==> src/rtl/im_loader.sv <==
// ============================================================================
//  Module      : im_loader
//  Description : Boot-time instruction memory writer. Assembles little-endian
//                32-bit words from a byte stream (header N, N data words,
//                XOR checksum), writes them to the IM and releases the core.
//  Revision    : 1.0 - initial release
// ============================================================================
`default_nettype none

module im_loader #(
    parameter int DEPTH = 32,
    parameter int CNT_W = 6
) (
    input  logic             clk,
    input  logic             rst,
    input  logic             in_valid,
    input  logic [7:0]       in_byte,
    output logic             in_ready,
    output logic             im_we,
    output logic [31:0]      im_waddr,
    output logic [31:0]      im_wdata,
    output logic [CNT_W-1:0] words_loaded,
    output logic             cpu_run,
    output logic             load_err
);

    localparam logic [2:0] c_IDLE = 3'd0;
    localparam logic [2:0] c_HDR  = 3'd1;
    localparam logic [2:0] c_DATA = 3'd2;
    localparam logic [2:0] c_CSUM = 3'd3;
    localparam logic [2:0] c_DONE = 3'd4;
    localparam logic [2:0] c_ERR  = 3'd5;

    localparam logic [CNT_W-1:0] c_CNT_ONE = CNT_W'(1);
    localparam logic [31:0]      c_DEPTH   = 32'(DEPTH);

    generate
        if ((2 ** CNT_W) <= DEPTH) begin : g_param_check
            $error("im_loader: CNT_W too narrow for DEPTH");
        end
    endgenerate

    logic [2:0]       r_state;
    logic [2:0]       w_state_nxt;
    logic [1:0]       r_idx;
    logic [23:0]      r_asm;
    logic [CNT_W-1:0] r_n;
    logic [CNT_W-1:0] r_wcnt;
    logic [31:0]      r_acc;
    logic             r_we;
    logic [31:0]      r_waddr;
    logic [31:0]      r_wdata;

    logic             w_ready;
    logic             w_xfer;
    logic             w_last;
    logic [31:0]      w_word;
    logic [CNT_W-1:0] w_wcnt_inc;

    assign w_xfer     = in_valid & w_ready;
    assign w_last     = w_xfer && (r_idx == 2'd3);
    // Three earlier bytes sit in r_asm, oldest in the low byte.
    assign w_word     = {in_byte, r_asm};
    assign w_wcnt_inc = r_wcnt + c_CNT_ONE;

    // ------------------------------------------------------------------
    // State register
    // ------------------------------------------------------------------
    always_ff @(posedge clk or posedge rst) begin
        if (rst) begin
            r_state <= c_IDLE;
        end else begin
            r_state <= w_state_nxt;
        end
    end

    // ------------------------------------------------------------------
    // Next-state logic
    // ------------------------------------------------------------------
    always_comb begin
        w_state_nxt = r_state;
        case (r_state)
            c_IDLE: w_state_nxt = c_HDR;
            c_HDR: begin
                if (w_last) begin
                    if (w_word > c_DEPTH) begin
                        w_state_nxt = c_ERR;
                    end else if (w_word == 32'd0) begin
                        w_state_nxt = c_CSUM;
                    end else begin
                        w_state_nxt = c_DATA;
                    end
                end
            end
            c_DATA: begin
                if (w_last && (w_wcnt_inc == r_n)) begin
                    w_state_nxt = c_CSUM;
                end
            end
            c_CSUM: begin
                if (w_last) begin
                    w_state_nxt = ((r_acc ^ w_word) == 32'd0) ? c_DONE : c_ERR;
                end
            end
            c_DONE:  w_state_nxt = c_DONE;
            c_ERR:   w_state_nxt = c_ERR;
            default: w_state_nxt = c_ERR;
        endcase
    end

    // ------------------------------------------------------------------
    // Output decode
    // ------------------------------------------------------------------
    always_comb begin
        w_ready  = 1'b0;
        cpu_run  = 1'b0;
        load_err = 1'b0;
        case (r_state)
            c_HDR, c_DATA, c_CSUM: w_ready  = 1'b1;
            c_DONE:                cpu_run  = 1'b1;
            c_ERR:                 load_err = 1'b1;
            default: begin
                w_ready  = 1'b0;
                cpu_run  = 1'b0;
                load_err = 1'b0;
            end
        endcase
    end

    // ------------------------------------------------------------------
    // Datapath: byte assembly, header capture, word writes, checksum
    // ------------------------------------------------------------------
    always_ff @(posedge clk or posedge rst) begin
        if (rst) begin
            r_idx   <= 2'd0;
            r_asm   <= 24'd0;
            r_n     <= '0;
            r_wcnt  <= '0;
            r_acc   <= 32'd0;
            r_we    <= 1'b0;
            r_waddr <= 32'd0;
            r_wdata <= 32'd0;
        end else begin
            r_we <= 1'b0;
            if (w_xfer) begin
                r_idx <= r_idx + 2'd1;
                r_asm <= {in_byte, r_asm[23:8]};
            end
            if (w_last) begin
                case (r_state)
                    c_HDR: begin
                        // Only meaningful when N <= DEPTH, which fits in CNT_W.
                        r_n <= w_word[CNT_W-1:0];
                    end
                    c_DATA: begin
                        r_we    <= 1'b1;
                        r_waddr <= {{(32-CNT_W){1'b0}}, r_wcnt};
                        r_wdata <= w_word;
                        r_acc   <= r_acc ^ w_word;
                        r_wcnt  <= w_wcnt_inc;
                    end
                    default: begin
                        r_n <= r_n;
                    end
                endcase
            end
        end
    end

    assign in_ready     = w_ready;
    assign im_we        = r_we;
    assign im_waddr     = r_waddr;
    assign im_wdata     = r_wdata;
    assign words_loaded = r_wcnt;

endmodule

`default_nettype wire

==> config.mk <==
export PLATFORM = asap7
export DESIGN_NAME = im_loader
export DESIGN_NICKNAME = d
export VERILOG_FILES = /design/src/rtl/im_loader.sv
export SDC_FILE = /design/constraint.sdc
export NUM_CORES = 1
export LEC_CHECK = 0
export BUFFER_PORTS_ARGS = -buffer_cell BUFx2_ASAP7_75t_R
export CAP_MARGIN = 20
export CORE_MARGIN = 3
export CORE_UTILIZATION = 35
export CORNER = BC
export DETAILED_ROUTE_END_ITERATION = 10
export MAX_ROUTING_LAYER = M5
export PLACE_DENSITY = 0.57
export SKIP_CTS_REPAIR_TIMING = 1
export SYNTH_ARGS = -nofsm -noshare
export SYNTH_HDL_FRONTEND = slang
export SYNTH_SLANG_ARGS = --single-unit
==> constraint.sdc <==
# times in ps, capacitances in fF
create_clock -name clk -period 650 [get_ports clk]
set_input_delay 32.5 -clock clk [delete_from_list [all_inputs] [get_ports clk]]
set_output_delay 32.5 -clock clk [all_outputs]
set_load 1 [all_outputs]
==> asap7_excerpts/config.mk <==
# From asap7/config.mk (excerpt)
# The design's config.mk overrides what is set with ?=.
export DONT_USE_CELLS          = *x1p*_ASAP7* *xp*_ASAP7*
export DONT_USE_CELLS          += SDF* ICG*
export PLACE_DENSITY ?= 0.60
export MIN_ROUTING_LAYER       ?= M2
export MIN_CLK_ROUTING_LAYER   ?= M4
export MAX_ROUTING_LAYER       ?= M7
==> asap7_excerpts/tech.lef <==
# From asap7/lef/asap7_tech_1x_201209.lef (excerpt)
LAYER M1
  TYPE ROUTING ;
  DIRECTION VERTICAL ;
  PITCH 0.036 ;
  WIDTH 0.018 ;
END M1
LAYER M2
  TYPE ROUTING ;
  DIRECTION HORIZONTAL ;
  WIDTH 0.018 ;
  PITCH 0.045 0.036 ;
END M2
LAYER M3
  TYPE ROUTING ;
  DIRECTION VERTICAL ;
  PITCH 0.036 ;
  WIDTH 0.018 ;
END M3
LAYER M4
  TYPE ROUTING ;
  DIRECTION HORIZONTAL ;
  PITCH 0.048 ;
  WIDTH 0.024 ;
END M4
LAYER M5
  TYPE ROUTING ;
  DIRECTION VERTICAL ;
  PITCH 0.048 ;
  WIDTH 0.024 ;
END M5
LAYER M6
  TYPE ROUTING ;
  DIRECTION HORIZONTAL ;
  PITCH 0.064 ;
  WIDTH 0.032 ;
END M6
LAYER M7
  TYPE ROUTING ;
  DIRECTION VERTICAL ;
  PITCH 0.064 ;
  WIDTH 0.032 ;
  TYPE ROUTING ;
  DIRECTION VERTICAL ;
END M7
# From asap7/lef/asap7sc7p5t_28_R_1x_220121a.lef (excerpt)
SITE asap7sc7p5t
  CLASS CORE ;
  SIZE 0.054 BY 0.270 ;
END asap7sc7p5t
==> asap7_excerpts/setRC.tcl <==
# From asap7/setRC.tcl (excerpt)
# kohm/um and fF/um, for estimates until the routed wires are extracted.
set_layer_rc -layer M2 -resistance 4.62311E-02 -capacitance 1.84542E-01
set_layer_rc -layer M3 -resistance 3.63251E-02 -capacitance 1.53955E-01
set_layer_rc -layer M4 -resistance 2.03083E-02 -capacitance 1.89434E-01
set_layer_rc -layer M5 -resistance 1.93005E-02 -capacitance 1.71593E-01
set_layer_rc -layer M6 -resistance 1.18619E-02 -capacitance 1.76146E-01
set_layer_rc -layer M7 -resistance 1.25311E-02 -capacitance 1.47030E-01
set_wire_rc -signal -resistance 3.23151E-02 -capacitance 1.73323E-01
set_wire_rc -clock -resistance 5.13971E-02 -capacitance 1.44549E-01
==> asap7_excerpts/cells.lib <==
/* Parts of the Liberty data used for synthesis and timing (excerpt, values as in the source). It
   holds, for a selection of cell families, the type with the most total area after synthesis of the
   first run. Some cells of the worst setup path after synthesis of the first run are included.
   Delay tables are given for some arcs of that path, cut to the rows and columns near its slews and
   loads. The other tables are samples, cut to their first index points. Units and nominal
   conditions, the same in each file, are given once. Everything else is left out. */
/* asap7/lib/NLDM/asap7sc7p5t_INVBUF_RVT_FF_nldm_220122.lib.gz */
library (asap7sc7p5t_INVBUF_RVT_FF_nldm_211120) {
  delay_model : table_lookup;
  capacitive_load_unit (1,ff);
  leakage_power_unit : "1pW";
  time_unit : "1ps";
  voltage_unit : "1V";
  nom_temperature : 0;
  nom_voltage : 0.77;
  operating_conditions (PVT_0P77V_0C) {
    process : 1;
    temperature : 0;
    voltage : 0.77;
  }
  lu_table_template (delay_template_7x7_x1) {
    variable_1 : input_net_transition;
    variable_2 : total_output_net_capacitance;
  }
  cell (BUFx6f_ASAP7_75t_R) {
    area : 0.1458;
    pin (Y) {
      direction : output;
      function : "A";
      max_capacitance : 184.32;
      timing () {
        related_pin : "A";
        timing_sense : positive_unate;
        timing_type : combinational;
        cell_rise (delay_template_7x7_x1) {
          index_1 ("10, 20, 40");
          index_2 ("2.88, 5.76, 11.52, 23.04");
          values ( \
            "12.7552, 14.4453, 17.3573, 22.7503", \
            "15.2904, 17.0001, 19.9247, 25.3504", \
            "18.7636, 20.5212, 23.5191, 28.9429" \
          );
        }
      }
    }
    pin (A) {
      direction : input;
      capacitance : 1.33316;
    }
  }
  cell (INVx2_ASAP7_75t_R) {
    area : 0.05832;
    pin (Y) {
      direction : output;
      function : "!A";
      max_capacitance : 92.16;
      timing () {
        related_pin : "A";
        timing_sense : negative_unate;
        timing_type : combinational;
        cell_rise (delay_template_7x7_x1) {
          index_1 ("20, 40");
          index_2 ("1.44, 2.88");
          values ( \
            "8.25895, 11.2629", \
            "10.978, 14.9511" \
          );
        }
      }
    }
    pin (A) {
      direction : input;
      capacitance : 1.32045;
    }
  }
}
/* asap7/lib/NLDM/asap7sc7p5t_OA_RVT_FF_nldm_211120.lib.gz */
library (asap7sc7p5t_OA_RVT_FF_nldm_211120) {
  cell (OA21x2_ASAP7_75t_R) {
    area : 0.10206;
    leakage_power () {
      value : 118.393;
    }
    pin (Y) {
      direction : output;
      function : "(A1 * B) + (A2 * B)";
      max_capacitance : 92.16;
    }
    pin (A1) {
      direction : input;
      capacitance : 0.618357;
    }
    pin (A2) {
      direction : input;
      capacitance : 0.64849;
    }
    pin (B) {
      direction : input;
      capacitance : 0.636321;
    }
  }
}
/* asap7/lib/NLDM/asap7sc7p5t_SIMPLE_RVT_FF_nldm_211120.lib.gz */
library (asap7sc7p5t_SIMPLE_RVT_FF_nldm_250407) {
  lu_table_template (delay_template_7x7) {
    variable_1 : input_net_transition;
    variable_2 : total_output_net_capacitance;
  }
  cell (AND2x4_ASAP7_75t_R) {
    area : 0.1458;
    pin (Y) {
      direction : output;
      function : "(A * B)";
      max_capacitance : 184.32;
      timing () {
        related_pin : "A";
        timing_sense : positive_unate;
        timing_type : combinational;
        cell_fall (delay_template_7x7) {
          index_1 ("20, 40");
          index_2 ("2.88, 5.76");
          values ( \
            "19.2737, 21.5035", \
            "24.3851, 26.717" \
          );
        }
      }
    }
    pin (A) {
      direction : input;
      capacitance : 1.12829;
    }
    pin (B) {
      direction : input;
      capacitance : 1.0873;
    }
  }
  cell (NAND2x2_ASAP7_75t_R) {
    area : 0.1458;
    pin (Y) {
      direction : output;
      function : "(!A) + (!B)";
      max_capacitance : 92.16;
      timing () {
        related_pin : "B";
        timing_sense : negative_unate;
        timing_type : combinational;
        cell_fall (delay_template_7x7) {
          index_1 ("20, 40");
          index_2 ("5.76, 11.52");
          values ( \
            "13.9841, 20.1783", \
            "17.5801, 25.558" \
          );
        }
      }
    }
    pin (A) {
      direction : input;
      capacitance : 2.09909;
    }
    pin (B) {
      direction : input;
      capacitance : 2.22176;
    }
  }
  cell (NOR2x2_ASAP7_75t_R) {
    area : 0.1458;
    pin (Y) {
      direction : output;
      function : "(!A * !B)";
      max_capacitance : 92.16;
      timing () {
        related_pin : "B";
        timing_sense : negative_unate;
        timing_type : combinational;
        cell_rise (delay_template_7x7) {
          index_1 ("10, 20");
          index_2 ("5.76, 11.52");
          values ( \
            "13.4041, 20.9057", \
            "16.54, 24.08" \
          );
        }
      }
    }
    pin (A) {
      direction : input;
      capacitance : 2.10831;
    }
    pin (B) {
      direction : input;
      capacitance : 2.22658;
    }
  }
  cell (XNOR2x2_ASAP7_75t_R) {
    area : 0.16038;
    cell_leakage_power : 154.365;
    leakage_power () {
      value : 154.365;
    }
    pin (Y) {
      direction : output;
      function : "(A * B) + (!A * !B)";
      max_capacitance : 92.16;
    }
    pin (A) {
      direction : input;
      capacitance : 1.08224;
    }
    pin (B) {
      direction : input;
      capacitance : 1.01434;
    }
  }
}
/* asap7/lib/NLDM/asap7sc7p5t_SEQ_RVT_FF_nldm_220123.lib */
library (asap7sc7p5t_SEQ_RVT_FF_nldm_220123) {
  lu_table_template (delay_template_7x7) {
    variable_1 : input_net_transition;
    variable_2 : total_output_net_capacitance;
  }
  power_lut_template (passive_power_template_7x1) {
    variable_1 : input_transition_time;
  }
  cell (DFFASRHQNx1_ASAP7_75t_R) {
    area : 0.37908;
    leakage_power () {
      value : 190.671;
    }
    pin (QN) {
      direction : output;
      function : "IQN";
      max_capacitance : 46.08;
      timing () {
        related_pin : "CLK";
        timing_sense : non_unate;
        timing_type : rising_edge;
        cell_fall (delay_template_7x7) {
          index_1 ("5, 10, 20");
          index_2 ("1.44, 2.88, 5.76, 11.52");
          values ( \
            "40.4407, 46.7566, 56.3899, 71.9257", \
            "41.9779, 48.2945, 57.9249, 73.4601", \
            "44.7739, 51.0991, 60.73, 76.2625" \
          );
        }
      }
    }
    pin (CLK) {
      direction : input;
      capacitance : 0.503152;
      internal_power () {
        when : "(!D * !RESETN * !SETN * !QN)";
        rise_power (passive_power_template_7x1) {
          index_1 ("5, 10, 20");
          values ( \
            "0.3345, 0.32966, 0.324972" \
          );
        }
      }
    }
    pin (D) {
      direction : input;
      capacitance : 0.623429;
    }
    pin (RESETN) {
      direction : input;
      capacitance : 0.802909;
    }
    pin (SETN) {
      direction : input;
      capacitance : 1.16446;
    }
    ff (IQN,IQNN) {
      clear : "!SETN";
      clocked_on : "CLK";
      next_state : "!D";
      preset : "!RESETN";
    }
  }
}
# == Word-level counts from Yosys, hierarchy flattened ==
# Cells that the tools add are included.
# op_classes
bitwise,2
eq_ne,10
magnitude_cmp,1
mux,12
reduce_logical,9
n_addsub,2
# op_table
cell,count
logical NOT 32 bit,2
"greater-than comparator 32 x 6 -> 1 bit, second input constant",1
XOR 32 bit,1
one-hot mux 3 bit (5 select lines),1
two-way mux 3 bit,4
two-way mux 1 bit,7
"adder 6 x 1 -> 6 bit, second input constant",1
"== test 3 x 2 -> 1 bit, second input constant",2
"== test 3 bit, second input constant",2
== test 6 bit,1
"inequality test 2 bit, second input constant",3
AND reduction 2 bit,2
"== test 3 x 1 -> 1 bit, second input constant",1
logical NOT 3 bit,1
AND reduction 3 bit,1
OR reduction 3 bit,1
"adder 2 x 1 -> 2 bit, second input constant",1
"== test 2 bit, second input constant",1
logical AND 1 bit,2
AND 1 bit,1
# totals
word_cells,45
in_bits,11
ff_bits,112
out_inout_bits,74

# == Depth between registers and ports, before layout ==
# Gate-level depths: netlist of the first run.
# logic_depth
depth_word,8
ltp_mapped,9
mapped_depth_nobuf,7

# == Worst setup path before layout of the first run ==
# No wires, ideal clock.
# synth_timing
path_type,register to register
from,reg r_state[1]
to,reg r_waddr[0] (netlist: im_waddr[0])
slack_ps,440.6
path_buffers,2
setup_time_ps,14.6
path_stages_with_launch,9
arrival_time_ps,194.8
required_time_ps,635.4
cell_sequence,DFFASRHQNx1 AND2x4 OR3x2 NOR2x2 NAND2x2 INVx2 BUFx6f BUFx6f OA21x2
# synth_via
elab_chain_len,6
word_cells_on_any_way,8
classes_between,eq/ne: 3; mux: 1; bitwise: 1; reduce/logical: 3
# synth_lines
item,line,rtl
"start, declared",43,logic [2:0] r_state;
"start signal, assigned",71,r_state <= c_IDLE;
"start signal, assigned",73,r_state <= w_state_nxt;
== test 3 x 1 -> 1 bit (tied with other cells),118,case (r_state)
OR reduction 3 bit,118,
two-way mux 1 bit,118,
AND 1 bit,60,assign w_xfer = in_valid & w_ready;
logical AND 1 bit,61,assign w_last = w_xfer && (r_idx == 2'd3);
AND reduction 2 bit (no line) (*),--,
"end signal, assigned",157,"r_waddr <= {{(32-CNT_W){1'b0}}, r_wcnt};"
"end, declared",51,logic [31:0] r_waddr;
# Mark *: on every way between the ends. The rest lies on a longest branch, timed or not.
# A chain may end at the register's enable or synchronous reset.

# == Worst setup path in the final report of the first run ==
# layout_timing
from,reg r_state[1]
to,reg r_wdata[15] (netlist: im_wdata[15])
# layout_via
elab_chain_len,6
word_cells_on_any_way,8
classes_between,eq/ne: 3; mux: 1; bitwise: 1; reduce/logical: 3
# layout_lines
item,line,rtl
== test 3 x 1 -> 1 bit (tied with other cells),118,
OR reduction 3 bit,118,
two-way mux 1 bit,118,
AND 1 bit,60,
logical AND 1 bit,61,
AND reduction 2 bit (no line) (*),--,
"end signal, assigned",158,r_wdata <= w_word;
"end, declared",52,logic [31:0] r_wdata;
# Marked as above.

# == Cells and area after synthesis of the first run, for the excerpt's cell types ==
# synth_cells_by_type
lib_cell,count,total_area_um2
DFFASRHQNx1,112,42.457
XNOR2x2,67,10.745
OA21x2,48,4.899
BUFx6f,4,0.583
AND2x4,1,0.146
NAND2x2,1,0.146
NOR2x2,1,0.146
INVx2,2,0.117
types not in the excerpt (27),317,26.725
total,553,85.964

# == Slew, load and delay along the worst setup path after synthesis of the first run ==
# No wires, ideal clock.
# synth_launch
path_type,register to register
launch_clock_arrival_ps,0.0
# synth_arcs
lib_cell,arc,edges,input_slew_ps,load_fF,cell_delay_ps,t_out_ps
DFFASRHQNx1,CLK to QN,rise to fall,0.0,4.38,50.2,50.2
AND2x4,A to Y,fall to fall,34.0,3.52,23.4,73.6
OR3x2,C to Y,fall to fall,8.7,3.30,28.7,102.3
NOR2x2,B to Y,fall to rise,15.1,6.67,16.2,118.5
NAND2x2,B to Y,rise to fall,26.0,6.13,15.5,134.0
INVx2,A to Y,fall to rise,20.8,2.60,10.8,144.8
BUFx6f,A to Y,rise to rise,12.9,12.38,18.5,163.3
BUFx6f,A to Y,rise to rise,15.9,6.48,16.3,179.6
OA21x2,A2 to Y,rise to rise,10.0,0.62,15.2,194.8
# synth_capture
arrival_time_ps,194.8
required_time_ps,635.4
slack_ps,440.6

==> results_dict.tcl, run 1 <==
set metrics [dict create \
    outcome "finished clean" \
    hold_violations 0 \
    slew_headroom_pct 20.9 \
    num_vias 4973 \
    drive_gt1_share_pct 35.3 \
    synth_area_leaders "DFFASRHQNx1, XNOR2x2, OA21x2" \
    antenna_left 0 \
    dpl_cell_area_um2 93.8 \
    ff2ff_path_depth 6 \
    peakVddDrop_mv 1.16 \
    required_ps 689 \
    start_kind "register" \
    die_area_um2 470 \
    synth_commonest_cells "DFFASRHQNx1, XNOR2x2, INVx1" \
    synth_top_area_share_pct 49.4 \
    grt_pass1_vias 4628 \
    yosysSeqAreaShare_pct 49.4 \
    rr_startpoint "r_state[1]$_DFFE_PP0P_" \
    post-route-util_pct 40.0 \
    ys_types 35 \
    fin_skew_ps 4.41 \
    hpwl_um 1350 \
    syn_area_um2 86.0 \
    ys_seq_elements 112 \
    setup_violations 0 \
    ff2ff_setup_slack_ps 225 \
    via_per_inst 6.09 \
    drv_cap 0 \
    clock_latency_ps 53 \
    rsz0062_at_grt "no" \
    crit_fanout 57 \
    yosys.area.top_type "DFFASRHQNx1" \
    synthCells 553 \
    path_class "reg -> reg" \
    min_path_type "in -> async" \
    final_nets 708 \
    p_leak_uw 0.0540 \
    ys_warn_count 1 \
    fin_setup_tns_ps 0 \
    die_y_um 21.7 \
    grt_start_max_net_pins 67 \
    grt_overflow 0 \
    period_share_pct 65.4 \
    wire_per_inst_um 2.19 \
    area_growth_pct 11.8 \
    drt-total-wl_um 1790 \
    drtIter0Drc 77 \
    io_buffers 58 \
    clock-sinks 112 \
    end_kind "register" \
    setup_ws_ps 225 \
    grt.total_usage_pct 5.96 \
    r2r_end "im_wdata[15]$_DFFE_PP0P_" \
    htreeDepth 3 \
    die_w_um 21.7 \
    coreArea_um2 240 \
    firstDrtPassIters 3 \
    total_power_uw 337 \
    critPathArrivalTime_ps 463 \
    regArea_um2 42.5 \
    initial_core_util_pct 35.8 \
    synth_ff_type "DFFASRHQNx1" \
    drc 0 \
    row_count 57 \
    final_cell_area_um2 96.1 \
    clockBufferDepth 2 \
    ios 85 \
    place_ws_ps 249 \
    syn_avg_cell_area_um2 0.155 \
    async_reset_ff_share_pct 100 \
    p_per_area_nw_per_um2 3510 \
    worstMarginPinSlew_ps 253 \
    cts_made_buffers 9 \
    min_period_ps 425 \
    clk_root_buffer_cell "BUFx4" \
    diodes 0 \
    synth.most_common_cell "DFFASRHQNx1" \
    multi_input_area_um2 35.1 \
    place.gp.congestion 0.566 \
    fmax_ghz 2.35 \
    clk_pin_slew_ps 23 \
    grt_pass1_wl_um 2750 \
    tritoncts "done" \
    fill_cells 1179 \
    slew_viol_final 0 \
]
==> cells by family after synthesis <==
kind of cell    Yosys count  share of synthesized area [%]
compound gates           85                           10.5
xor+xnor                 78                           14.6
buf+inv                 129                           9.74
flops                   112                           49.4
other cells               2                          0.102
simple gates            147                           15.7
==> flip-flops by register name, indices dropped and copies added (netlist names) <==
register	cells
im_wdata	32
r_acc	32
r_asm	24
im_waddr	6
r_n	6
words_loaded	6
r_state	3
r_idx	2
im_we	1
==> worst max path at each step <==
stage | slack (ps) | startpoint | cells past startpoint | end
floorplan | 411 | rst | 1 | im_waddr[0]$_DFFE_PP0P_
global placement | 257 | r_state[1]$_DFFE_PP0P_ | 6 | im_wdata[5]$_DFFE_PP0P_
detailed placement | 249 | r_state[1]$_DFFE_PP0P_ | 6 | im_wdata[4]$_DFFE_PP0P_
CTS | 245 | r_state[1]$_DFFE_PP0P_ | 6 | im_wdata[4]$_DFFE_PP0P_
global route | 204 | r_state[1]$_DFFE_PP0P_ | 6 | im_wdata[17]$_DFFE_PP0P_
finish | 225 | r_state[1]$_DFFE_PP0P_ | 6 | im_wdata[15]$_DFFE_PP0P_
==> layout by cell type, fill, tap and decap left out, types with 2 or more instances in the layout <==
| cell type | instances |
|---|---|
| TIELOx1 | 26 |
| DFFASRHQNx1 | 112 |
| OR4x1 | 2 |
| OR3x1 | 15 |
| TIEHIx1 | 112 |
| AO21x1 | 9 |
| INVx3 | 4 |
| AND5x1 | 8 |
| AND3x1 | 12 |
| XNOR2x2 | 67 |
| BUFx4 | 9 |
| OAI21x1 | 2 |
| OR2x2 | 4 |
| NOR2x1 | 28 |
| NAND2x1 | 37 |
| INVx1 | 56 |
| BUFx2 | 67 |
| AND4x1 | 10 |
| INVx2 | 3 |
| OA21x2 | 48 |
| AOI21x1 | 20 |
| XOR2x2 | 11 |
| AND2x2 | 26 |
==> power breakdown <==
group          leakage (µW)  total, µW  switching [µW]  internal [µW]
sequential           0.0131        186               0            186
clock               0.00112        132            89.9           42.0
combinational        0.0398       19.3            15.7           3.58
total                0.0540        337             106            232
==> final cells by class <==
| class | count | share of cell area [%] |
|---|---|---|
| inverter | 59 | 2.73 |
| timing repair buffer | 67 | 5.10 |
| sequential | 112 | 44.2 |
| multi-input combinational | 310 | 36.5 |
| tie | 138 | 6.28 |
| tap | 114 | 3.46 |
| clock buffer | 10 | 1.03 |
| clock inverter | 6 | 0.774 |
==> critical path, cell delays in order (launching register included) <==
cell and delay [ps]:
DFFASRHQNx1 59, INVx1 20, AND3x1 52, NAND2x2 83, INVx2 83, NAND2x1 35, OA21x2 20
==> metal layers <==
| metal | GRT usage (%) | share of wire (%) | vias to the layer above | wire length, µm |
|---|---|---|---|---|
| M7 | - | 0 | - | 0 |
| M6 | - | 0 | 0 | 0 |
| M5 | 0.987 | 2.5 | 0 | 44 |
| M4 | 2.12 | 7.8 | 53 | 140 |
| M3 | 9.30 | 49 | 201 | 883 |
| M2 | 9.83 | 40 | 2866 | 720 |
| M1 | - | - | 1853 | - |
==> per-stage QoR <==
| stage | hold WS [ps] | instances |
|---|---|---|
| finish | 0.830 | 816 |
| global placement | 41.0 | 792 |
| global route | 5.78 | 816 |
| detailed placement | 41.3 | 792 |
| CTS | -3.37 | 808 |
| floorplan | 37.4 | 689 |
Power figures use the tool's default switching activity.
==> inputs of run 2 (changes only) <==
--- a/config.mk
+++ b/config.mk
@@ -5,6 +5,7 @@
 export SDC_FILE = /design/constraint.sdc
 export NUM_CORES = 1
 export LEC_CHECK = 0
+export ABC_AREA = 1
 export BUFFER_PORTS_ARGS = -buffer_cell BUFx2_ASAP7_75t_R
 export CAP_MARGIN = 20
 export CORE_MARGIN = 3
@@ -12,7 +13,7 @@
 export CORNER = BC
 export DETAILED_ROUTE_END_ITERATION = 10
 export MAX_ROUTING_LAYER = M5
-export PLACE_DENSITY = 0.57
+export PLACE_DENSITY = 0.58
 export SKIP_CTS_REPAIR_TIMING = 1
 export SYNTH_ARGS = -nofsm -noshare
 export SYNTH_HDL_FRONTEND = slang
==> constraint.sdc (replaced) <==
# times in ps, capacitances in fF
create_clock -name clk -period 370 [get_ports clk]
set_input_delay 18.5 -clock clk [delete_from_list [all_inputs] [get_ports clk]]
set_output_delay 18.5 -clock clk [all_outputs]
set_load 1 [all_outputs]
==> run 2 against run 1 <==
Sequential share of layout area fell by 1.4 points. Worst hold slack improved by 3.0 ps. Final cell count up 8.9%. Synthesized cell count grew 9.0%. Count of clock-buffer cells in the layout increased by 2. Global-route usage grew 0.43 points. Sequential power grew to 4.2 times the previous value. Sequential cell count did not move. Via count up 12%. Clock power up 100%. Clock skew down 0.36 ps. Largest cell class unchanged.
==> results_dict.tcl, run 2 <==
set metrics [dict create \
    post-route-util_pct 41.2 \
    slew_headroom_pct 52.1 \
    ys_types 27 \
    final_nets 781 \
    path_class "reg -> reg" \
    initial_core_util_pct 35.9 \
    drtIter0Drc 81 \
    p_leak_uw 0.0475 \
    required_ps 408 \
    syn_area_um2 86.5 \
    synth_area_leaders "DFFASRHQNx1, AO21x1, NOR2x1" \
    ios 85 \
    hpwl_um 1420 \
    slew_viol_final 0 \
    ys_warn_count 1 \
    drc 0 \
    critPathArrivalTime_ps 348 \
    worstMarginPinSlew_ps 153 \
    tritoncts "done" \
    async_reset_ff_share_pct 100 \
    fmax_ghz 3.22 \
    hold_ws_ps 3.82 \
    grt_start_max_net_pins 55 \
    synthCells 603 \
    clockBufferDepth 2 \
    die_y_um 21.7 \
    fin_skew_ps 4.05 \
    diodes 0 \
    period_share_pct 83.8 \
    fin_setup_tns_ps 0 \
    syn_avg_cell_area_um2 0.143 \
    antenna_left 0 \
    io_buffers 58 \
    clock-sinks 112 \
    cts_made_buffers 9 \
    synth.most_common_cell "DFFASRHQNx1" \
    clk_root_buffer_cell "BUFx4" \
    synth_top_area_share_pct 49.1 \
    clock_latency_ps 52 \
    p_per_area_nw_per_um2 19000 \
    drv_cap 0 \
    coreArea_um2 241 \
    synth_commonest_cells "DFFASRHQNx1, AO21x1, INVx1" \
    row_count 57 \
    crit_fanout 33 \
    synth_ff_type "DFFASRHQNx1" \
    num_vias 5556 \
    place.gp.congestion 0.567 \
    yosysSeqAreaShare_pct 49.1 \
    min_period_ps 310 \
    die_w_um 21.7 \
    mostFrequentLayoutCells "DFFASRHQNx1, TIEHIx1, AO21x1, BUFx2, INVx1" \
    hold_violations 0 \
    drive_gt1_share_pct 20.5 \
    end_kind "register" \
    min_path_type "in -> reg" \
    grt_overflow 0 \
    yosys.area.top_type "DFFASRHQNx1" \
    start_kind "register" \
    grt_pass1_vias 4991 \
    via_per_inst 6.25 \
    setup_violations 0 \
    outcome "finished clean" \
    die_area_um2 472 \
    grt.total_usage_pct 6.39 \
    wire_per_inst_um 2.18 \
    ys_seq_elements 112 \
    area_growth_pct 14.8 \
    drt-total-wl_um 1930 \
    firstDrtPassIters 4 \
    clk_pin_slew_ps 24 \
    peakVddDrop_mv 4.23 \
    htreeDepth 3 \
    grt_pass1_wl_um 2950 \
    rsz0062_at_grt "no" \
]
run 2: kinds of logic after synthesis:
| kind of cell | synth area share, % |
|---|---|
| buffers and inverters | 8.88 |
| AO/OA/AOI/OAI | 17.4 |
| other | 0.101 |
| flip-flops | 49.1 |
| XOR/XNOR | 7.23 |
| AND/OR/NAND/NOR | 17.3 |
run 2: metrics by stage:
| step | power (µW) | cell area [µm²] | setup WS (ps) | std cells |
|---|---|---|---|---|
| 2_1_floorplan | 1500 | 92.5 | 145 | 739 |
| 3_3_place_gp | 1630 | 96.3 | 76.2 | 861 |
| 3_5_place_dp | 1640 | 96.3 | 70.8 | 861 |
| 4_1_cts | 1900 | 98.4 | 65.2 | 877 |
| 5_1_grt | 1970 | 99.3 | 49.0 | 889 |
| 6_report | 1890 | 99.3 | 59.8 | 889 |
run 2: worst max-delay path, stage by stage (launching register included):
cell	delay, ps
DFFASRHQNx1	58
INVx2	14
OA21x2	31
NAND2x2	12
NOR2x2	9
AND2x4	33
INVx2	54
BUFx6f	39
NOR2x1	10
AO21x1	13
run 2: where the power goes:
part / internal, µW / switching (µW) / total, µW
logic: 424 / 412 / 837
clock network: 110 / 159 / 269
registers: 628 / 155 / 782
total: 1160 / 726 / 1890
run 2: final cells by class:
| class | count | area, µm² |
|---|---|---|
| tie cells | 138 | 6.04 |
| multi-input cells | 358 | 36.3 |
| clock buffers | 12 | 1.50 |
| repair buffers | 78 | 5.86 |
| well taps | 114 | 3.32 |
| flip-flops and latches | 112 | 42.5 |
| clock inverters | 4 | 0.598 |
| inverters | 73 | 3.25 |
| fillers | 1259 | 142 |
run 2: final timing paths:
path	to	slack [ps]	depth (start not counted)	from
min reg2reg	im_wdata[4]$_DFFE_PP0P_	48	2	im_wdata[4]$_DFFE_PP0P_
max	im_wdata[10]$_DFFE_PP0P_	60	9	r_state[0]$_DFFE_PP0P_
max in group asynchronous	r_acc[11]$_DFFE_PP0P_	301	5	rst
max reg2reg	im_wdata[10]$_DFFE_PP0P_	60	9	r_state[0]$_DFFE_PP0P_
min in group asynchronous	r_acc[27]$_DFFE_PP0P_	4	5	rst
min	im_wdata[28]$_DFFE_PP0P_	4	4	in_byte[4]
run 2: per-layer routing:
metal	global-route usage (%)	wire, µm
M6	-	0
M5	1.11	54
M3	9.61	929
M4	2.06	159
M7	-	0
M2	11.1	791
==> inputs of run 3 (changes only) <==
--- a/config.mk
+++ b/config.mk
@@ -13,7 +13,7 @@
 export CORNER = BC
 export DETAILED_ROUTE_END_ITERATION = 10
 export MAX_ROUTING_LAYER = M5
-export PLACE_DENSITY = 0.58
+export PLACE_DENSITY = 0.57
 export SKIP_CTS_REPAIR_TIMING = 1
 export SYNTH_ARGS = -nofsm -noshare
 export SYNTH_HDL_FRONTEND = slang
==> constraint.sdc (replaced) <==
# times in ps, capacitances in fF
create_clock -name clk -period 310 [get_ports clk]
set_input_delay 15.5 -clock clk [delete_from_list [all_inputs] [get_ports clk]]
set_output_delay 15.5 -clock clk [all_outputs]
set_load 1 [all_outputs]
==> run 3 against run 2 <==
Count of clock-buffer cells in the layout down 2. Sequential cell count unchanged. Wire length is 2.0% lower. Global-route usage decreased by 0.19 points. Critical path depth unchanged. Combinational power is 19% higher. Non-clock buffer count rose by 6. Clock skew grew 0.17 ps. Largest cell class unchanged. Clock power is 3% higher. Sequential power up 19%. First-iteration DRC count up 80%.
==> results_dict.tcl, run 3 (synthesis results as in run 2) <==
set metrics [dict create \
    cpPeakStageDelay_ps 57 \
    rsz0062_at_grt "no" \
    antenna_left 0 \
    total_power_uw 2210 \
    grt_pass1_vias 4995 \
    diodes 0 \
    m4_length_um 150 \
    p_leak_uw 0.0474 \
    cp_slowest_cell "DFFASRHQNx1" \
    cts_made_buffers 9 \
    initial_core_util_pct 35.9 \
    final_nets 787 \
    fin_setup_tns_ps 0 \
    num_vias 5579 \
    row_count 57 \
    tritoncts "done" \
    outcome "finished clean" \
    critical_path.startpoint "r_state[0]$_DFFE_PP0P_" \
    setup_ws_ps 33.3 \
    fmax_ghz 3.61 \
    placed_cells 860 \
    htreeDepth 3 \
    clockBufferDepth 2 \
    grt_overflow 0 \
    clk_pin_slew_ps 24 \
    peakVddDrop_mv 4.68 \
    wirelength_m2_um 762 \
    fin_cells 895 \
    setup_violations 0 \
    drive_gt1_share_pct 21.1 \
    crit_cells 9 \
    top_layer "M5" \
    grt.total_usage_pct 6.20 \
    slew_headroom_pct 33.5 \
    m3_length_um 917 \
    hpwl_um 1390 \
    place_ws_ps 35.8 \
    worstMarginPinSlew_ps 213 \
    die_w_um 21.7 \
    drc 0 \
    ios 85 \
    cp_top_family "simple AND/OR/NAND/NOR gates" \
    hold_violations 0 \
    ff2ff_path_depth 9 \
    final_cell_area_um2 99.4 \
    firstDrtPassIters 4 \
    ff2ff_setup_slack_ps 33 \
    drt-total-wl_um 1900 \
    crit_fanout 36 \
    r2r_end "words_loaded[4]$_DFFE_PP0P_" \
    clock-sinks 112 \
    drv_cap 0 \
    drtIter0Drc 146 \
    clock_latency_ps 51 \
    fill_cells 1257 \
    rr_startpoint "r_state[0]$_DFFE_PP0P_" \
    period_share_pct 89.3 \
    coreArea_um2 241 \
    min_path_type "in -> async" \
    start_kind "register" \
    path_class "reg -> reg" \
    mostFrequentLayoutCells "DFFASRHQNx1, TIEHIx1, AO21x1, BUFx2, INVx1" \
    via_per_inst 6.23 \
    wire_per_inst_um 2.12 \
    grt_start_max_net_pins 113 \
    die_y_um 21.7 \
    slew_viol_final 0 \
    area_growth_pct 14.9 \
    min_period_ps 277 \
    fin_skew_ps 4.22 \
    dpl_cell_area_um2 96.3 \
    path_buf_inv 3 \
    grt_pass1_wl_um 2880 \
    clk_root_buffer_cell "BUFx4" \
    critPathArrivalTime_ps 315 \
    path_cells "INVx2 -> OA21x2 -> NAND2x2 -> NOR2x2 -> AND2x4 -> INVx2 -> BUFx3 -> AO21x1 -> OA21x2" \
    required_ps 349 \
    p_per_area_nw_per_um2 22300 \
    io_buffers 58 \
    die_area_um2 472 \
    end_kind "register" \
    place.gp.congestion 0.580 \
]
-- run 3: changes by cell type in the layout (fill, tap and decap cells not counted), sizes merged --
cell	previous run	this run
BUF	90	94
INV	76	78
-- run 3: layout make-up --
class,count,area [µm²],share of cell area [%]
Inverter,73,3.25,3.27
Tap cell,114,3.32,3.34
Sequential cell,112,42.5,42.7
Clock inverter,6,0.714,0.719
Tie cell,138,6.04,6.07
Multi-Input combinational cell,358,36.3,36.5
Clock buffer,10,0.991,0.998
Timing Repair Buffer,84,6.34,6.38
-- run 3: worst max path at each step --
stage                             endpoint  slack [ps]
3_3_place_gp   words_loaded[4]$_DFFE_PP0P_          38
6_report       words_loaded[4]$_DFFE_PP0P_          33
5_1_grt        words_loaded[4]$_DFFE_PP0P_          22
3_5_place_dp   words_loaded[4]$_DFFE_PP0P_          36
2_1_floorplan      im_waddr[0]$_DFFE_PP0P_          88
4_1_cts        words_loaded[4]$_DFFE_PP0P_          33
-- run 3: worst min-delay path: cells and delay by family --
family / cells / cell delay, ps
buffers and inverters: 5 / 64
-- run 3: power breakdown --
part           leakage (µW)  internal [µW]  switching, µW
clock               0.00110           87.3            189
combinational        0.0337            508            496
sequential           0.0126            750            182
total                0.0474           1340            868
-- run 3: layer usage --
metal,vias to the layer above,GRT usage [%]
M5,0,1.34
M3,215,9.36
M1,2116,-
M7,-,-
M4,65,1.97
M6,0,-
M2,3183,10.6
-- run 3: stage by stage --
stage	hold WS [ps]	util, %
2_1_floorplan	26.7	-
3_3_place_gp	44.1	40.0
3_5_place_dp	44.3	40.0
4_1_cts	-14.6	40.7
5_1_grt	1.69	41.2
6_report	2.79	41.2
